## src/rtl/reset_sequencer.sv

```systemverilog
// Reset controller: async key assertion, synchronised release, programmable hold, then
// staggered per-domain release (reset[0] first). soft_req re-runs hold + stagger.
module reset_sequencer #(
  parameter int SYNC_STAGES = 2,
  parameter int HOLD_CYCLES = 16,
  parameter int NUM_RESETS  = 3,
  parameter int STAGGER     = 4
) (
  input  logic                  clk,
  input  logic                  key,
  input  logic                  soft_req,
  output logic [NUM_RESETS-1:0] reset,
  output logic                  ready
);

  localparam int CNT_MAX = (HOLD_CYCLES > STAGGER) ? HOLD_CYCLES : STAGGER;
  localparam int CW      = $clog2(CNT_MAX + 1);
  localparam int DW      = $clog2(NUM_RESETS + 1);

  localparam logic [CW-1:0] HOLD_END  = CW'(HOLD_CYCLES);
  localparam logic [CW-1:0] STAG_END  = (STAGGER > 0) ? CW'(STAGGER - 1) : '0;
  localparam logic [DW-1:0] DOM_LAST  = DW'(NUM_RESETS - 1);
  localparam bit            STAGGERED = (STAGGER > 0) && (NUM_RESETS > 1);

  typedef enum logic [1:0] {SYNC, HOLD, STAG, RUN} state_e;

  logic [SYNC_STAGES-1:0] sync_q;
  state_e                 state_q;
  logic [CW-1:0]          cnt_q;
  logic [DW-1:0]          dom_q;
  logic [NUM_RESETS-1:0]  reset_q;
  logic                   ready_q;

  logic                   sync_busy;
  logic [CW-1:0]          hold_cur;
  logic                   hold_done;

  // NOTE: key is the only async input, so it clears every flop directly; the synchroniser
  // only shapes its release, never its assertion.
  always_ff @(posedge clk or negedge key) begin
    if (!key) begin
      sync_q <= '1;
    end else begin
      // NOTE: sequential state always uses non-blocking assignments so every flop samples
      // pre-edge values regardless of statement order.
      sync_q <= {sync_q[SYNC_STAGES-2:0], 1'b0};
    end
  end

  assign sync_busy = sync_q[SYNC_STAGES-1];

  // The edge that leaves SYNC is already the first hold cycle after the synchronised release,
  // so it counts as 1; in HOLD the counter carries the cycles since the release or soft drop.
  always_comb begin
    hold_cur  = (state_q == SYNC) ? CW'(1) : cnt_q;
    hold_done = (hold_cur >= HOLD_END);
  end

  always_ff @(posedge clk or negedge key) begin
    if (!key) begin
      state_q <= SYNC;
      cnt_q   <= '0;
      dom_q   <= '0;
      reset_q <= '1;
      ready_q <= 1'b0;
    end else if (state_q != SYNC && soft_req) begin
      state_q <= HOLD;
      cnt_q   <= '0;
      dom_q   <= '0;
      reset_q <= '1;
      ready_q <= 1'b0;
    end else if ((state_q == SYNC && !sync_busy) || state_q == HOLD) begin
      if (!hold_done) begin
        state_q <= HOLD;
        cnt_q   <= hold_cur + CW'(1);
      end else if (STAGGERED) begin
        state_q    <= STAG;
        cnt_q      <= '0;
        dom_q      <= DW'(1);
        reset_q[0] <= 1'b0;
      end else begin
        state_q <= RUN;
        cnt_q   <= '0;
        reset_q <= '0;
        ready_q <= 1'b1;
      end
    end else if (state_q == STAG) begin
      if (cnt_q == STAG_END) begin
        cnt_q <= '0;
        for (int i = 0; i < NUM_RESETS; i++) begin
          if (dom_q == DW'(i)) reset_q[i] <= 1'b0;
        end
        if (dom_q == DOM_LAST) begin
          state_q <= RUN;
          ready_q <= 1'b1;
        end else begin
          dom_q <= dom_q + DW'(1);
        end
      end else begin
        cnt_q <= cnt_q + CW'(1);
      end
    end
  end

  assign reset = reset_q;
  assign ready = ready_q;

endmodule

```

## config.mk

```make
export PLATFORM = ihp-sg13g2
export DESIGN_NAME = reset_sequencer
export DESIGN_NICKNAME = d
export VERILOG_FILES = /design/src/rtl/reset_sequencer.sv
export SDC_FILE = /design/constraint.sdc
export NUM_CORES = 1
export LEC_CHECK = 0
export BUFFER_PORTS_ARGS = -buffer_cell sg13g2_buf_2
export CAP_MARGIN = 20
export CORE_MARGIN = 25
export CORE_UTILIZATION = 35
export DETAILED_ROUTE_END_ITERATION = 10
export PLACE_DENSITY_LB_ADDON = 0.15
export SYNTH_ARGS = -nofsm -noshare
export SYNTH_HDL_FRONTEND = slang
export SYNTH_SLANG_ARGS = --single-unit
```

## constraint.sdc

```tcl
create_clock -name clk -period 1.08 [get_ports clk]
set_input_delay 0.108 -clock clk [delete_from_list [all_inputs] [get_ports clk]]
set_output_delay 0.108 -clock clk [all_outputs]
set_load 0.01 [all_outputs]
```

* Yosys cells after proc, flatten, opt, wreduce, memory -nomap -nowiden
Cells that the tools add are included. W data, S select, Z words.
Word-level totals: input port bits 3, register bits 15
Operators by class: eq/ne operators 8, multiplexer cells 32, $lt $le $gt $ge 1, reductions and logical operators 20, $add $sub $neg 3
Operator list (count):
- $mux W5 | 6
- $mux W2 | 13
- $reduce_and A4 Y1 | 4
- $reduce_bool A3 Y1 | 4
- $add A5 B1 Y5 const B | 2
- $mux W1 | 10
- $reduce_bool A2 Y1 | 5
- $mux W3 | 3
- $ne A3 B3 Y1 const B | 2
- $eq A5 B2 Y1 const B | 1
- $ge A5 B5 Y1 const B | 1
- $eq A2 B1 Y1 const B | 2
- $eq A2 B2 Y1 const B | 2
- $logic_not A2 Y1 | 2
- $reduce_and A3 Y1 | 1
- $add A2 B1 Y2 const B | 1
- $logic_and A1 B1 Y1 | 2
- $ne A2 B2 Y1 const B | 1
- $logic_not A1 Y1 | 1
- $logic_or A1 B1 Y1 | 1

* Depth between registers and ports, before layout
Gate-level depths: netlist (run 1).
depth after elaboration 6, gate-level depth with buffers 5

* Worst setup path after synthesis (run 1)
No wires, ideal clock.
path kind register to register, start register cnt_q[0], end register dom_q[0], path slack 184 ps, setup time 121 ps, clock period less this slack 896 ps, arrival time 775 ps, buffers on the path 1, cell stages (with the launch flop) 6, data required time 959 ps, path through dfrbpq_1 buf_8 nand3b_1 or3_1 a22oi_1 nor2_1
Between the ends: word-level cells in the longest chain between the ends 4, elaborated cells between the ends (all ways) 6
Ends and longest elaborated chain:
- start: declaration | RTL line 29 | logic [CW-1:0] cnt_q;
- start signal: assignment | RTL line 75 | cnt_q <= hold_cur + CW'(1);
- start signal: assignment | RTL line 100 | cnt_q <= cnt_q + CW'(1);
- $mux W5 | RTL line 55 | hold_cur = (state_q == SYNC) ? CW'(1) : cnt_q;
- $ge A5 B5 Y1 | RTL line 56 | hold_done = (hold_cur >= HOLD_END);
- $ne A3 B3 Y1 (no source line)
- $reduce_and A4 Y1 (no source line) *
- end signal: assignment | RTL line 97 | dom_q <= dom_q + DW'(1);
- end: declaration | RTL line 30 | logic [DW-1:0] dom_q;
Mark *: on every way between the ends. The rest lies on a longest branch, timed or not. A chain may end at the register's enable or synchronous reset.

* Worst setup path after layout (run 1)
start register cnt_q[0], end register cnt_q[4]
Between the ends: word-level cells in the longest chain between the ends 5, elaborated cells between the ends (all ways) 10
Ends and longest elaborated chain:
- $add A5 B1 Y5, or another cell as far along | RTL line 100
- $mux W5, or another cell as far along | RTL line 88 | if (cnt_q == STAG_END) begin
- $mux W5 (on tied branches) | RTL line 87, 73
- $mux W5 * | RTL line 72 | end else if ((state_q == SYNC && !sync_busy) || state_q == HOLD) begin
- $mux W5 * | RTL line 66 | end else if (state_q != SYNC && soft_req) begin
Mark *: on every way between the ends. The rest lies on a longest branch, timed or not. The select of a mux whose other input is x is not followed.

==> results by group, run 1 <==
Logic synthesis
  – Mapped Cells: 111
  – Seq/Total Area, Yosys: 45.3%
  – Syn Area/Cell: 14.6 µm²
  – Synth cell types: 26
  – Number of warnings issued by yosys: 1
  – Syn_nets: 114
  – Yosys reg bits: 15
  – Post-Syn Area: ~0.0016 mm²

Clock tree
  – Clk sinks: 15
  – H-tree depth: 2
  – Max clock buf depth: 2
  – Clock root cell: buf_2
  – Reg clk slew, reported paths: 0.06 ns
  – CTS tree: built
  – Skew-Pair Late Insertion Delay: 0.19 ns
  – CTS Buf Count: 5

Layout
  – # nets final: 135
  – Design Area, Final: 0.00178 mm²
  – Layout area overhead: 9.39%
  – Antenna diode count: 0
  – Fillers: 286
  – Share of cells above drive strength 1: around 12%

Worst setup path
  – Crit-path max cell delay: 0.20 ns
  – Setup crit start kind: register
  – Crit end category: register
  – CP Class: reg -> reg
  – Critical R2R Launch: cnt_q[0]
  – Slowest stage cell, crit path: dfrbpq_1
  – Worst reg2reg path depth: 5
  – CP Max Fanout: 8
  – R2R setup slack: 0.14 ns
  – WP data required: 1.14 ns
  – Crit path DAT: 1.00 ns
  – Crit path cell chain: buf_1, nand4_1, nor2_1, nand4_1, o21ai_1
  – Most frequent CP cell: nand4_1
  – R2R Path End: cnt_q[4]

Routing
  – Wl on Metal2: 1.43 mm
  – Initial DRC Count: 81
  – Routed vias: 826
  – DRC violations left: 0
  – Top sig layer: Metal4
  – First-pass DRT Iterations: 4
  – Post-DRT Antenna Nets: 0
  – WL/cell: 22.0 µm
  – Metal3 routed WL: 1.31 mm
  – DRT Wirelength: 2.88 mm
  – Metal4 wire length: about 150 µm
  – Vias per cell: 6.31

Floorplan
  – Row Count: 17
  – IO Pins: 7
  – Starting Density: around 38%
  – Die Y: 118 µm
  – DIE AREA: 0.0140 mm²
  – Die width: between 100 and 150 µm
  – Tap cells: 0
  – Total core area: 0.00432 mm²

Global route
  – Largest net degree at the start of global routing: 9
  – Vias in the first global route: just over 800
  – Initial antenna violation count: 0
  – Global-route wire length before repair: 4.71 mm
  – GR Util All Layers: around 3.1%
  – Global route overflow: 0

Placement
  – Hpwl dp: ~2.1 mm
  – Routability congestion estimate: roughly 0.47
  – Placed Area: 0.00170 mm²
  – Port bufs: 6

STA
  – Slew HR: between 90% and 100%
  – Fmax: 1060 MHz
  – Final setup vio count: 0
  – Clock Skew: between 0.008 and 0.009 ns
  – Max-slew violation count: 0
  – Setup TNS: 0 ns
  – Unrepaired setup endpoints after global routing: false
  – Worst-margin pin slew: roughly 0.23 ns
  – Tcrit/Tclk final: between 80% and 90%
  – Final hold vios: 0
  – Max-fanout violation count: 0
  – Minimum clock period: 0.940 ns

Pwr
  – Power density over the cells: 592 mW/mm²
  – VDD IR max: 4.59 mV
  – Leakage Power: 163 nW

Hold path
  – Min-delay worst type: in -> async

Outcome
  – Status: finished clean

Run
  – Max-cap violations: 0
## power by group
group,total (mW),internal (mW),switching (mW)
registers,0.764,0.757,0.00708
logic,0.0616,0.0249,0.0367
clock network,0.225,0.0943,0.131
## cells in the final DEF, fill, tap and decap left out
cell	count
inv_1	14
nor2b_1	1
nand3b_1	2
a21o_1	1
nor2_1	10
or2_1	2
nand2_1	4
nand4_1	3
buf_2	12
tiehi	1
a221oi_1	3
nand3_1	4
nor4_2	1
nand2b_1	6
nor3_1	4
a22oi_1	2
a21oi_2	1
nor4_1	1
o21ai_1	14
or3_1	3
nor3_2	1
dfrbpq_1	15
a21oi_1	12
buf_1	12
mux2_1	1
buf_4	1
## how the worst max path moves through the flow
| stage | endpoint | depth (start not counted) | slack (ns) | from |
|---|---|---|---|---|
| floorplan | dom_q[0] | 5 | 0.18 | cnt_q[0] |
| CTS | reset[0] | 4 | 0.08 | cnt_q[2] |
| detailed placement | reset[0] | 4 | 0.12 | cnt_q[2] |
| global route | cnt_q[4] | 5 | 0.03 | cnt_q[0] |
| global placement | reset[0] | 4 | 0.11 | cnt_q[2] |
| finish | cnt_q[4] | 5 | 0.14 | cnt_q[0] |
## stage by stage
step	power (mW)	utilization [%]	setup WS, ns	cells	hold WS (ns)
after detailed placement	0.833	39.5	0.119	123	0.188
after global routing	1.10	41.1	0.0348	131	0.0814
after floorplan	0.813	-	0.184	111	0.184
after global placement	0.835	39.5	0.110	123	0.187
after CTS	1.06	40.6	0.0802	129	0.0926
final	1.05	41.1	0.140	131	0.107
## metal layers
metal,track usage [%],vias to the layer above
Metal1,-,434
Metal2,7.79,368
Metal3,4.93,24
Metal4,0,0
Metal5,0,-
## repair_timing
item                                    CTS  global route
endpoints found under the setup margin    0             4
hold buffers                              0             0
setup buffers                             0             2
gates resized for setup                   0             0
## kinds of logic after synthesis
logic type | share of synthesized area (%)
other | 0.447
AO/OA/AOI/OAI | 20.2
buffers and inverters | 8.27
AND/OR/NAND/NOR | 24.7
multiplexers | 1.12
flip-flops | 45.3
## registers in the layout, summed over array words and instances (netlist names)
signal / cells
ready: 1
reset: 3
dom_q: 2
cnt_q: 5
sync_q: 2
state_q: 2
## worst max-delay path, delay by kind of cell, from the launching register on
family                 cells  cell delay [ns]
AOI/OAI and AO/OA          1             0.06
DFF                        1             0.20
buffers and inverters      1             0.15
and+or+nand+nor            3             0.41
## cells in the mapped netlist
| library cell | n | area, µm² |
|---|---|---|
| a21o_1 | 1 | 12.7 |
| a21oi_1 | 12 | 109 |
| a21oi_2 | 1 | 14.5 |
| a221oi_1 | 3 | 43.5 |
| a22oi_1 | 2 | 21.7 |
| buf_1 | 3 | 21.8 |
| buf_2 | 2 | 18.1 |
| buf_8 | 1 | 23.6 |
| dfrbpq_1 | 15 | 735 |
| inv_1 | 13 | 70.8 |
| mux2_1 | 1 | 18.1 |
| nand2_1 | 4 | 29.0 |
| nand2b_1 | 6 | 54.4 |
| nand3_1 | 4 | 36.3 |
| nand3b_1 | 2 | 25.4 |
| nand4_1 | 3 | 32.7 |
| nor2_1 | 10 | 72.6 |
| nor2b_1 | 1 | 9.07 |
| nor3_1 | 4 | 36.3 |
| nor3_2 | 1 | 16.3 |
| nor4_1 | 1 | 10.9 |
| nor4_2 | 1 | 21.8 |
| o21ai_1 | 14 | 127 |
| or2_1 | 2 | 18.1 |
| or3_1 | 3 | 38.1 |
| tiehi | 1 | 7.26 |
## final cells by class
| type | instances | area [µm²] | area share, % |
|---|---|---|---|
| Clock inverter | 1 | 5.44 | 0.306 |
| Tie cell | 1 | 7.26 | 0.409 |
| Inverter | 13 | 70.8 | 3.98 |
| Clock buffer | 5 | 45.4 | 2.55 |
| Multi-Input combinational cell | 76 | 748 | 42.1 |
| Timing Repair Buffer | 20 | 165 | 9.30 |
| Sequential cell | 15 | 735 | 41.4 |
Power figures use the tool's default switching activity.
==> run 2: changes to the inputs <==
--- a/config.mk
+++ b/config.mk
@@ -5,6 +5,7 @@
 export SDC_FILE = /design/constraint.sdc
 export NUM_CORES = 1
 export LEC_CHECK = 0
+export ABC_AREA = 1
 export BUFFER_PORTS_ARGS = -buffer_cell sg13g2_buf_2
 export CAP_MARGIN = 20
 export CORE_MARGIN = 25
==> run 2 against run 1 <==
Final cell count is 11% lower. Clock-buffer cell count stayed put. Sequential power is 43% higher. Die area is 3.5% lower. Maximum frequency is 0.63% lower. Via count is 19% lower. Total power is 89% higher. Sequential cell count stayed put. Non-clock buffer count is 9 lower. Critical path type unchanged. Critical endpoint is now dom_q[1].
==> results by group, run 2 <==
Logic synthesis
  – Syn Area/Cell: 15.1 µm² (+3.3%)
  – Simple-Gate Fraction of Synth Area: 29.6% (+4.9 points)
  – Post-synth top flop: dfrbpq_1
  – Compound-gate portion of the synthesized area: 10.6% (-9.6 points)
  – Dominant cell type by area after synthesis: dfrbpq_1
  – Largest family of logic cells by synthesized area: simple AND/OR/NAND/NOR gates
  – Post-synth top cells: nand2_1 (18), dfrbpq_1 (15), inv_1 (11)
  – Synth top area cells: dfrbpq_1 (48%), nand2_1 (8.6%), a21oi_1 (4.8%)
  – Most common cell in the netlist: nand2_1
  – Top cell type's share of synthesized area: 48.2% (+2.9 points)
  – Mapped Cells: 101 (-9.0%)
  – Number of warnings issued by yosys: 1 (unchanged)
  – Post-synthesis mux area share: 0% (-1.1 points)
  – Seq/Total Area, Yosys: 48.2% (+2.9 points)
  – Post-Syn Area: 0.00153 mm² (-6.0%)
  – XOR/XNOR Fraction of Synth Area: 1.90% (+1.9 points)
  – Yosys reg bits: 15 (unchanged)
  – Syn_nets: 104 (-8.8%)
  – Synth cell types: 24 (-7.7%)

Placement
  – Routability congestion estimate: 0.453 (-4.6%)
  – Port bufs: 6 (unchanged)
  – Setup WS pre-CTS: 0.129 ns (+0.0105 ns)
  – Hpwl dp: 1.87 mm (-13%)

Global route
  – Global route overflow: 0 (unchanged)
  – Initial antenna violation count: 0 (unchanged)
  – GR Util All Layers: 2.72% (-0.38 points)
  – Global-route wire length before repair: 3.99 mm (-15%)
  – Largest net degree at the start of global routing: 9 (unchanged)
  – Vias in the first global route: 674 (-18%)

Clock tree
  – Clk sinks: 15 (unchanged)
  – H-tree depth: 2 (unchanged)
  – Post_cts resized: 0 (unchanged)
  – CTS tree: built
  – Clock root cell: buf_2
  – Post-CTS setup buffers: 0 (unchanged)
  – Hold_buf cts: 0 (unchanged)
  – Max clock buf depth: 2 (unchanged)
  – CTS Buf Count: 5 (unchanged)
  – Reg clk slew, reported paths: 0.05 ns (about the same)
  – Skew-Pair Late Insertion Delay: 0.18 ns (about the same)

Floorplan
  – Tap cells: 0 (unchanged)
  – Row Count: 17 (unchanged)
  – DIE AREA: 0.0135 mm² (-3.5%)
  – Die width: 116 µm (-1.8%)
  – Starting Density: 36.4% (-1.2 points)
  – Total core area: 0.00419 mm² (-2.9%)
  – IO Pins: 7 (unchanged)
  – Die Y: 116 µm (-1.8%)

Routing
  – DRT Wirelength: 2.46 mm (-15%)
  – Metal3 routed WL: 1.12 mm (-14%)
  – Wl on Metal2: 1.32 mm (-7.8%)
  – First-pass DRT Iterations: 4 (unchanged)
  – Initial DRC Count: 22 (-73%)
  – Metal4 wire length: 16 µm (-89%)
  – Routed vias: 671 (-19%)
  – DRC violations left: 0 (unchanged)
  – WL/cell: 21.0 µm (-4.7%)
  – Post-DRT Antenna Nets: 0 (unchanged)
  – Vias per cell: 5.74 (-9.0%)

STA
  – Setup TNS: 0 ns (unchanged)
  – Worst-margin pin slew: 0.255 ns (+0.0293 ns)
  – Minimum clock period: 0.946 ns (+0.00596 ns)
  – Final hold vios: 0 (unchanged)
  – Clock Skew: 0.00455 ns (-0.00365 ns)
  – Slew HR: 89.8% (-1.2 points)
  – Tcrit/Tclk final: 87.6% (+0.55 points)
  – Max-slew violation count: 0 (unchanged)
  – Setup ws final: 0.134 ns (-0.00596 ns)
  – Final setup vio count: 0 (unchanged)
  – Max-fanout violation count: 0 (unchanged)
  – Fmax: 1060 MHz (-0.63%)
  – Unrepaired setup endpoints after global routing: false

Worst setup path
  – WP buf/inv: 1 (unchanged)
  – Slowest stage cell, crit path: dfrbpq_1
  – Crit-path max cell delay: 0.21 ns (about the same)
  – Crit end category: register
  – CP delay by family, top: simple AND/OR/NAND/NOR gates
  – WP data required: 1.15 ns (about the same)
  – Crit path DAT: 1.01 ns (about the same)
  – CP Class: reg -> reg
  – CP Max Fanout: 7 (-1)
  – Setup crit start kind: register
  – Crit path cell chain: buf_8, o21ai_1, nand3_1, nand3_1, nand2_1, nand2_1

Pwr
  – Power density over the cells: 1210 mW/mm² (+100%)
  – Leakage Power: 164 nW (+0.89%)
  – NetSw: 0.616 mW (+250%)
  – Sw Share: 31.1% (+14 points)
  – Seq pwr share: 55.0% (-18 points)
  – Comb pwr share: 33.8% (+28 points)
  – VDD IR max: 7.56 mV (+65%)
  – Internal: 1.37 mW (+56%)
  – Clock Power Share: 11.2% (-10 points)

Layout
  – Fillers: 283 (-1.0%)
  – Layout area overhead: 7.49%
  – # nets final: 121 (-10%)
  – Share of cells above drive strength 1: 22.2% (+10 points)
  – Max reg flops: 5 (unchanged)
  – Commonest non-fill, non-tap cell in the layout: nand2_1
  – Reg with most FFs: cnt_q
  – Antenna diode count: 0 (unchanged)
  – Most frequent cells in the layout: nand2_1 (18), dfrbpq_1 (15), inv_1 (12), buf_2 (12)

Run
  – Max-cap violations: 0 (unchanged)

Hold path
  – Min-delay worst type: in -> async

Outcome
  – Status: finished clean
## run 2: changes by cell type in the layout (fill, tap and decap cells not counted), sizes merged, moves of 3 or more
cell	before	now
a21oi	13	9
a221oi	3	0
buf	25	16
nand2	4	22
nand2b	6	1
nand3	4	7
o21ai	14	7
or3	3	0
## run 2: cell type report
cell class / instances / area [µm²] / share of cell area, %
clock inverter: 1 / 5.44 / 0.332
sequential: 15 / 735 / 44.8
inverter: 14 / 96.2 / 5.86
timing repair buffer: 11 / 109 / 6.64
multi-input combinational: 70 / 642 / 39.2
clock buffer: 5 / 45.4 / 2.77
tie: 1 / 7.26 / 0.442
## run 2: cell families (layout without fill, tap and decap cells)
family          count (synthesis)  after routing
compound gates                 17             17
xor+xnor                        2              2
simple gates                   51             51
other cells                     1              1
flops                          15             15
buf+inv                        15             31
## run 2: final timing paths
check                                 from         to  slack [ns]  depth (start not counted)
worst max-delay path            state_q[0]   dom_q[1]        0.13                          6
worst min-delay path                   key   cnt_q[2]        0.18                          1
worst max register to register  state_q[0]   dom_q[1]        0.13                          6
worst min register to register   sync_q[0]  sync_q[1]        0.20                          0
max in group asynchronous              key   reset[2]        0.68                          2
min in group clk                  soft_req   reset[1]        0.18                          3
## run 2: worst reg2reg max path: cells and delay by family, from the launching register on
family | cells | stage delay (ns)
DFF | 1 | 0.21
and+or+nand+nor | 4 | 0.38
AOI/OAI and AO/OA | 1 | 0.15
buffers and inverters | 1 | 0.10
## run 2: per-stage QoR
step | cell area (µm²) | hold WS (ns) | power, mW | util [%] | cells
global placement | 1590 | 0.185 | 1.77 | 37.9 | 111
global route | 1640 | 0.170 | 2.13 | 39.1 | 117
CTS | 1640 | 0.168 | 2.01 | 39.1 | 117
floorplan | 1530 | 0.184 | 1.63 | - | 101
finish | 1640 | 0.177 | 1.98 | 39.1 | 117
detailed placement | 1590 | 0.187 | 1.78 | 37.9 | 111
## run 2: power groups by stage
stage / Clock (mW) / Combinational [mW] / Sequential [mW]
2_1_floorplan: 0 / 0.542 / 1.09
3_3_place_gp: 0 / 0.670 / 1.10
3_5_place_dp: 0 / 0.679 / 1.10
4_1_cts: 0.235 / 0.681 / 1.09
5_1_grt: 0.262 / 0.761 / 1.10
6_report: 0.221 / 0.671 / 1.09
## run 2: per-layer routing
layer	GRT usage [%]	vias up	share of wire, %
Metal1	-	373	-
Metal2	6.39	293	54
Metal3	4.68	5	46
Metal4	0	0	0.65
Metal5	0	-	0
==> run 3: changes to the inputs <==
--- a/config.mk
+++ b/config.mk
@@ -10,6 +10,7 @@
 export CAP_MARGIN = 20
 export CORE_MARGIN = 25
 export CORE_UTILIZATION = 35
+export CTS_BUF_LIST = sg13g2_buf_16
 export DETAILED_ROUTE_END_ITERATION = 10
 export PLACE_DENSITY_LB_ADDON = 0.15
 export SYNTH_ARGS = -nofsm -noshare
==> run 3 against run 2 <==
Combinational power about the same. Clock-buffer cell count unchanged. Final area increased by 11%. Sequential share of layout area decreased by 4.5 points. Setup slack got worse by 0.0038 ns. Wire length increased by 0.94%. Largest cell class unchanged. Highest routed layer unchanged.
==> results by group, run 3 (same netlist as run 2, synthesis figures left out) <==
Outcome
  – Status: finished clean

Clock tree
  – Reg clk slew, reported paths: 0.02 ns (-0.03 ns)
  – Skew-Pair Late Insertion Delay: 0.13 ns (-0.05 ns)
  – Post-CTS setup buffers: 0 (unchanged)
  – Clk sinks: 15 (unchanged)
  – Max clock buf depth: 2 (unchanged)
  – CTS tree: built
  – CTS Buf Count: 5 (unchanged)
  – Clock root cell: buf_16
  – Hold_buf cts: 0 (unchanged)
  – Post_cts resized: 0 (unchanged)
  – H-tree depth: 2 (unchanged)

Floorplan
  – Die width: 116 µm (unchanged)
  – Starting Density: 36.4% (unchanged)
  – Tap cells: 0 (unchanged)
  – Total core area: 0.00419 mm² (unchanged)
  – Die Y: 116 µm (unchanged)
  – Row Count: 17 (unchanged)
  – DIE AREA: 0.0135 mm² (unchanged)
  – IO Pins: 7 (unchanged)

STA
  – Unrepaired setup endpoints after global routing: false
  – Final setup vio count: 0 (unchanged)
  – Worst-margin pin slew: 0.249 ns (-0.00649 ns)
  – Fmax: 1050 MHz (-0.40%)
  – Tcrit/Tclk final: 87.9% (+0.36 points)
  – Minimum clock period: 0.950 ns (+0.00385 ns)
  – Final hold vios: 0 (unchanged)
  – Slew HR: 90.1% (+0.26 points)
  – Clock Skew: 0.00167 ns (-0.00288 ns)
  – Max-fanout violation count: 0 (unchanged)
  – Max-slew violation count: 0 (unchanged)
  – Setup TNS: 0 ns (unchanged)

Routing
  – WL/cell: 21.2 µm (+0.94%)
  – Top sig layer: Metal4
  – Wl on Metal2: 1.30 mm (-1.1%)
  – DRT Wirelength: 2.48 mm (+0.94%)
  – Initial DRC Count: 56 (+150%)
  – DRC violations left: 0 (unchanged)
  – Routed vias: 674 (+0.45%)
  – Metal4 wire length: 67 µm (+320%)
  – Vias per cell: 5.76 (+0.45%)
  – Metal3 routed WL: 1.11 mm (-1.2%)
  – Post-DRT Antenna Nets: 0 (unchanged)
  – First-pass DRT Iterations: 4 (unchanged)

Global route
  – Vias in the first global route: 670 (-0.59%)
  – Initial antenna violation count: 0 (unchanged)
  – Largest net degree at the start of global routing: 9 (unchanged)
  – Global route overflow: 0 (unchanged)
  – Global-route wire length before repair: 4.05 mm (+1.6%)
  – GR Util All Layers: 2.82% (+0.096 points)

Layout
  – Max reg flops: 5 (unchanged)
  – Antenna diode count: 0 (unchanged)
  – Layout area overhead: 19.4%
  – # nets final: 121 (unchanged)
  – Reg with most FFs: cnt_q
  – Commonest non-fill, non-tap cell in the layout: nand2_1
  – Share of cells above drive strength 1: 22.2% (unchanged)
  – Most frequent cells in the layout: nand2_1 (18), dfrbpq_1 (15), inv_1 (12), nor2_1 (8), a21oi_1 (8)

Run
  – Max-cap violations: 0 (unchanged)

Pwr
  – Power density over the cells: 1450 mW/mm² (+20%)
  – Sw Share: 26.3% (-4.8 points)
  – NetSw: 0.697 mW (+13%)
  – Comb pwr share: 25.4% (-8.4 points)
  – VDD IR max: 6.39 mV (-16%)
  – Power Total: 2.65 mW (+34%)
  – Clock Power Share: 33.3% (+22 points)
  – Seq pwr share: 41.4% (-14 points)
  – Internal: 1.95 mW (+43%)
  – Leakage Power: 160 nW (-2.8%)

Placement
  – Port bufs: 6 (unchanged)
  – Hpwl dp: 1.87 mm (unchanged)
  – Routability congestion estimate: 0.453 (unchanged)

Worst setup path
  – Crit end category: register
  – CP Max Fanout: 7 (unchanged)
  – CP Class: reg -> reg
  – Crit path DAT: 0.96 ns (-0.05 ns)
  – Setup crit start kind: register
  – WP data required: 1.09 ns (-0.06 ns)

Hold path
  – Min-delay worst type: reg -> reg
-- run 3: cell types whose count changed in the layout (fill, tap and decap cells not counted) --
| cell | previous run | this run |
|---|---|---|
| buf_2 | 12 | 7 |
| buf_16 | 0 | 5 |
-- run 3: metrics by stage --
stage          util [%]  instance area [µm²]  hold slack, ns  instances  setup WS (ns)
3_5_place_dp       37.9                 1590           0.187        111          0.129
6_report           43.4                 1820           0.190        117          0.130
4_1_cts            43.4                 1820           0.191        117          0.125
5_1_grt            43.4                 1820           0.196        117         0.0235
3_3_place_gp       37.9                 1590           0.185        111          0.140
2_1_floorplan         -                 1530           0.184        101          0.215
-- run 3: worst paths after layout --
kind                                  from   endpoint  slack [ns]  cells after the start
max in group asynchronous              key   reset[2]        0.63                      2
worst min-delay path             sync_q[0]  sync_q[1]        0.19                      0
worst max register to register  state_q[0]   dom_q[1]        0.13                      6
min in group asynchronous              key   cnt_q[2]        0.23                      1
worst min register to register   sync_q[0]  sync_q[1]        0.19                      0
worst max-delay path            state_q[0]   dom_q[1]        0.13                      6
-- run 3: final cells by class --
type / instances / area (µm²)
repair buffers: 11 / 109
multi-input cells: 70 / 642
fillers: 264 / 2370
clock buffers: 5 / 227
clock inverters: 1 / 5.44
tie cells: 1 / 7.26
flip-flops and latches: 15 / 735
inverters: 14 / 96.2
-- run 3: layer usage --
layer   global-route usage [%]  vias up
Metal5                       0        -
Metal4                       0        0
Metal3                    4.58        9
Metal2                    6.97      291
Metal1                       -      374
-- run 3: power by group through the flow --
stage / Combinational [mW] / Sequential (mW) / Clock [mW]
after floorplan: 0.542 / 1.09 / 0
after global placement: 0.670 / 1.10 / 0
after detailed placement: 0.679 / 1.10 / 0
after CTS: 0.683 / 1.10 / 0.900
after global routing: 0.763 / 1.11 / 0.928
final: 0.673 / 1.10 / 0.882
-- run 3: worst max-delay path: stages (launching register included) --
cell and delay, ns:
dfrbpq_1 0.19, buf_8 0.10, o21ai_1 0.15, nand3_1 0.19, nand3_1 0.10, nand2_1 0.06
nand2_1 0.04
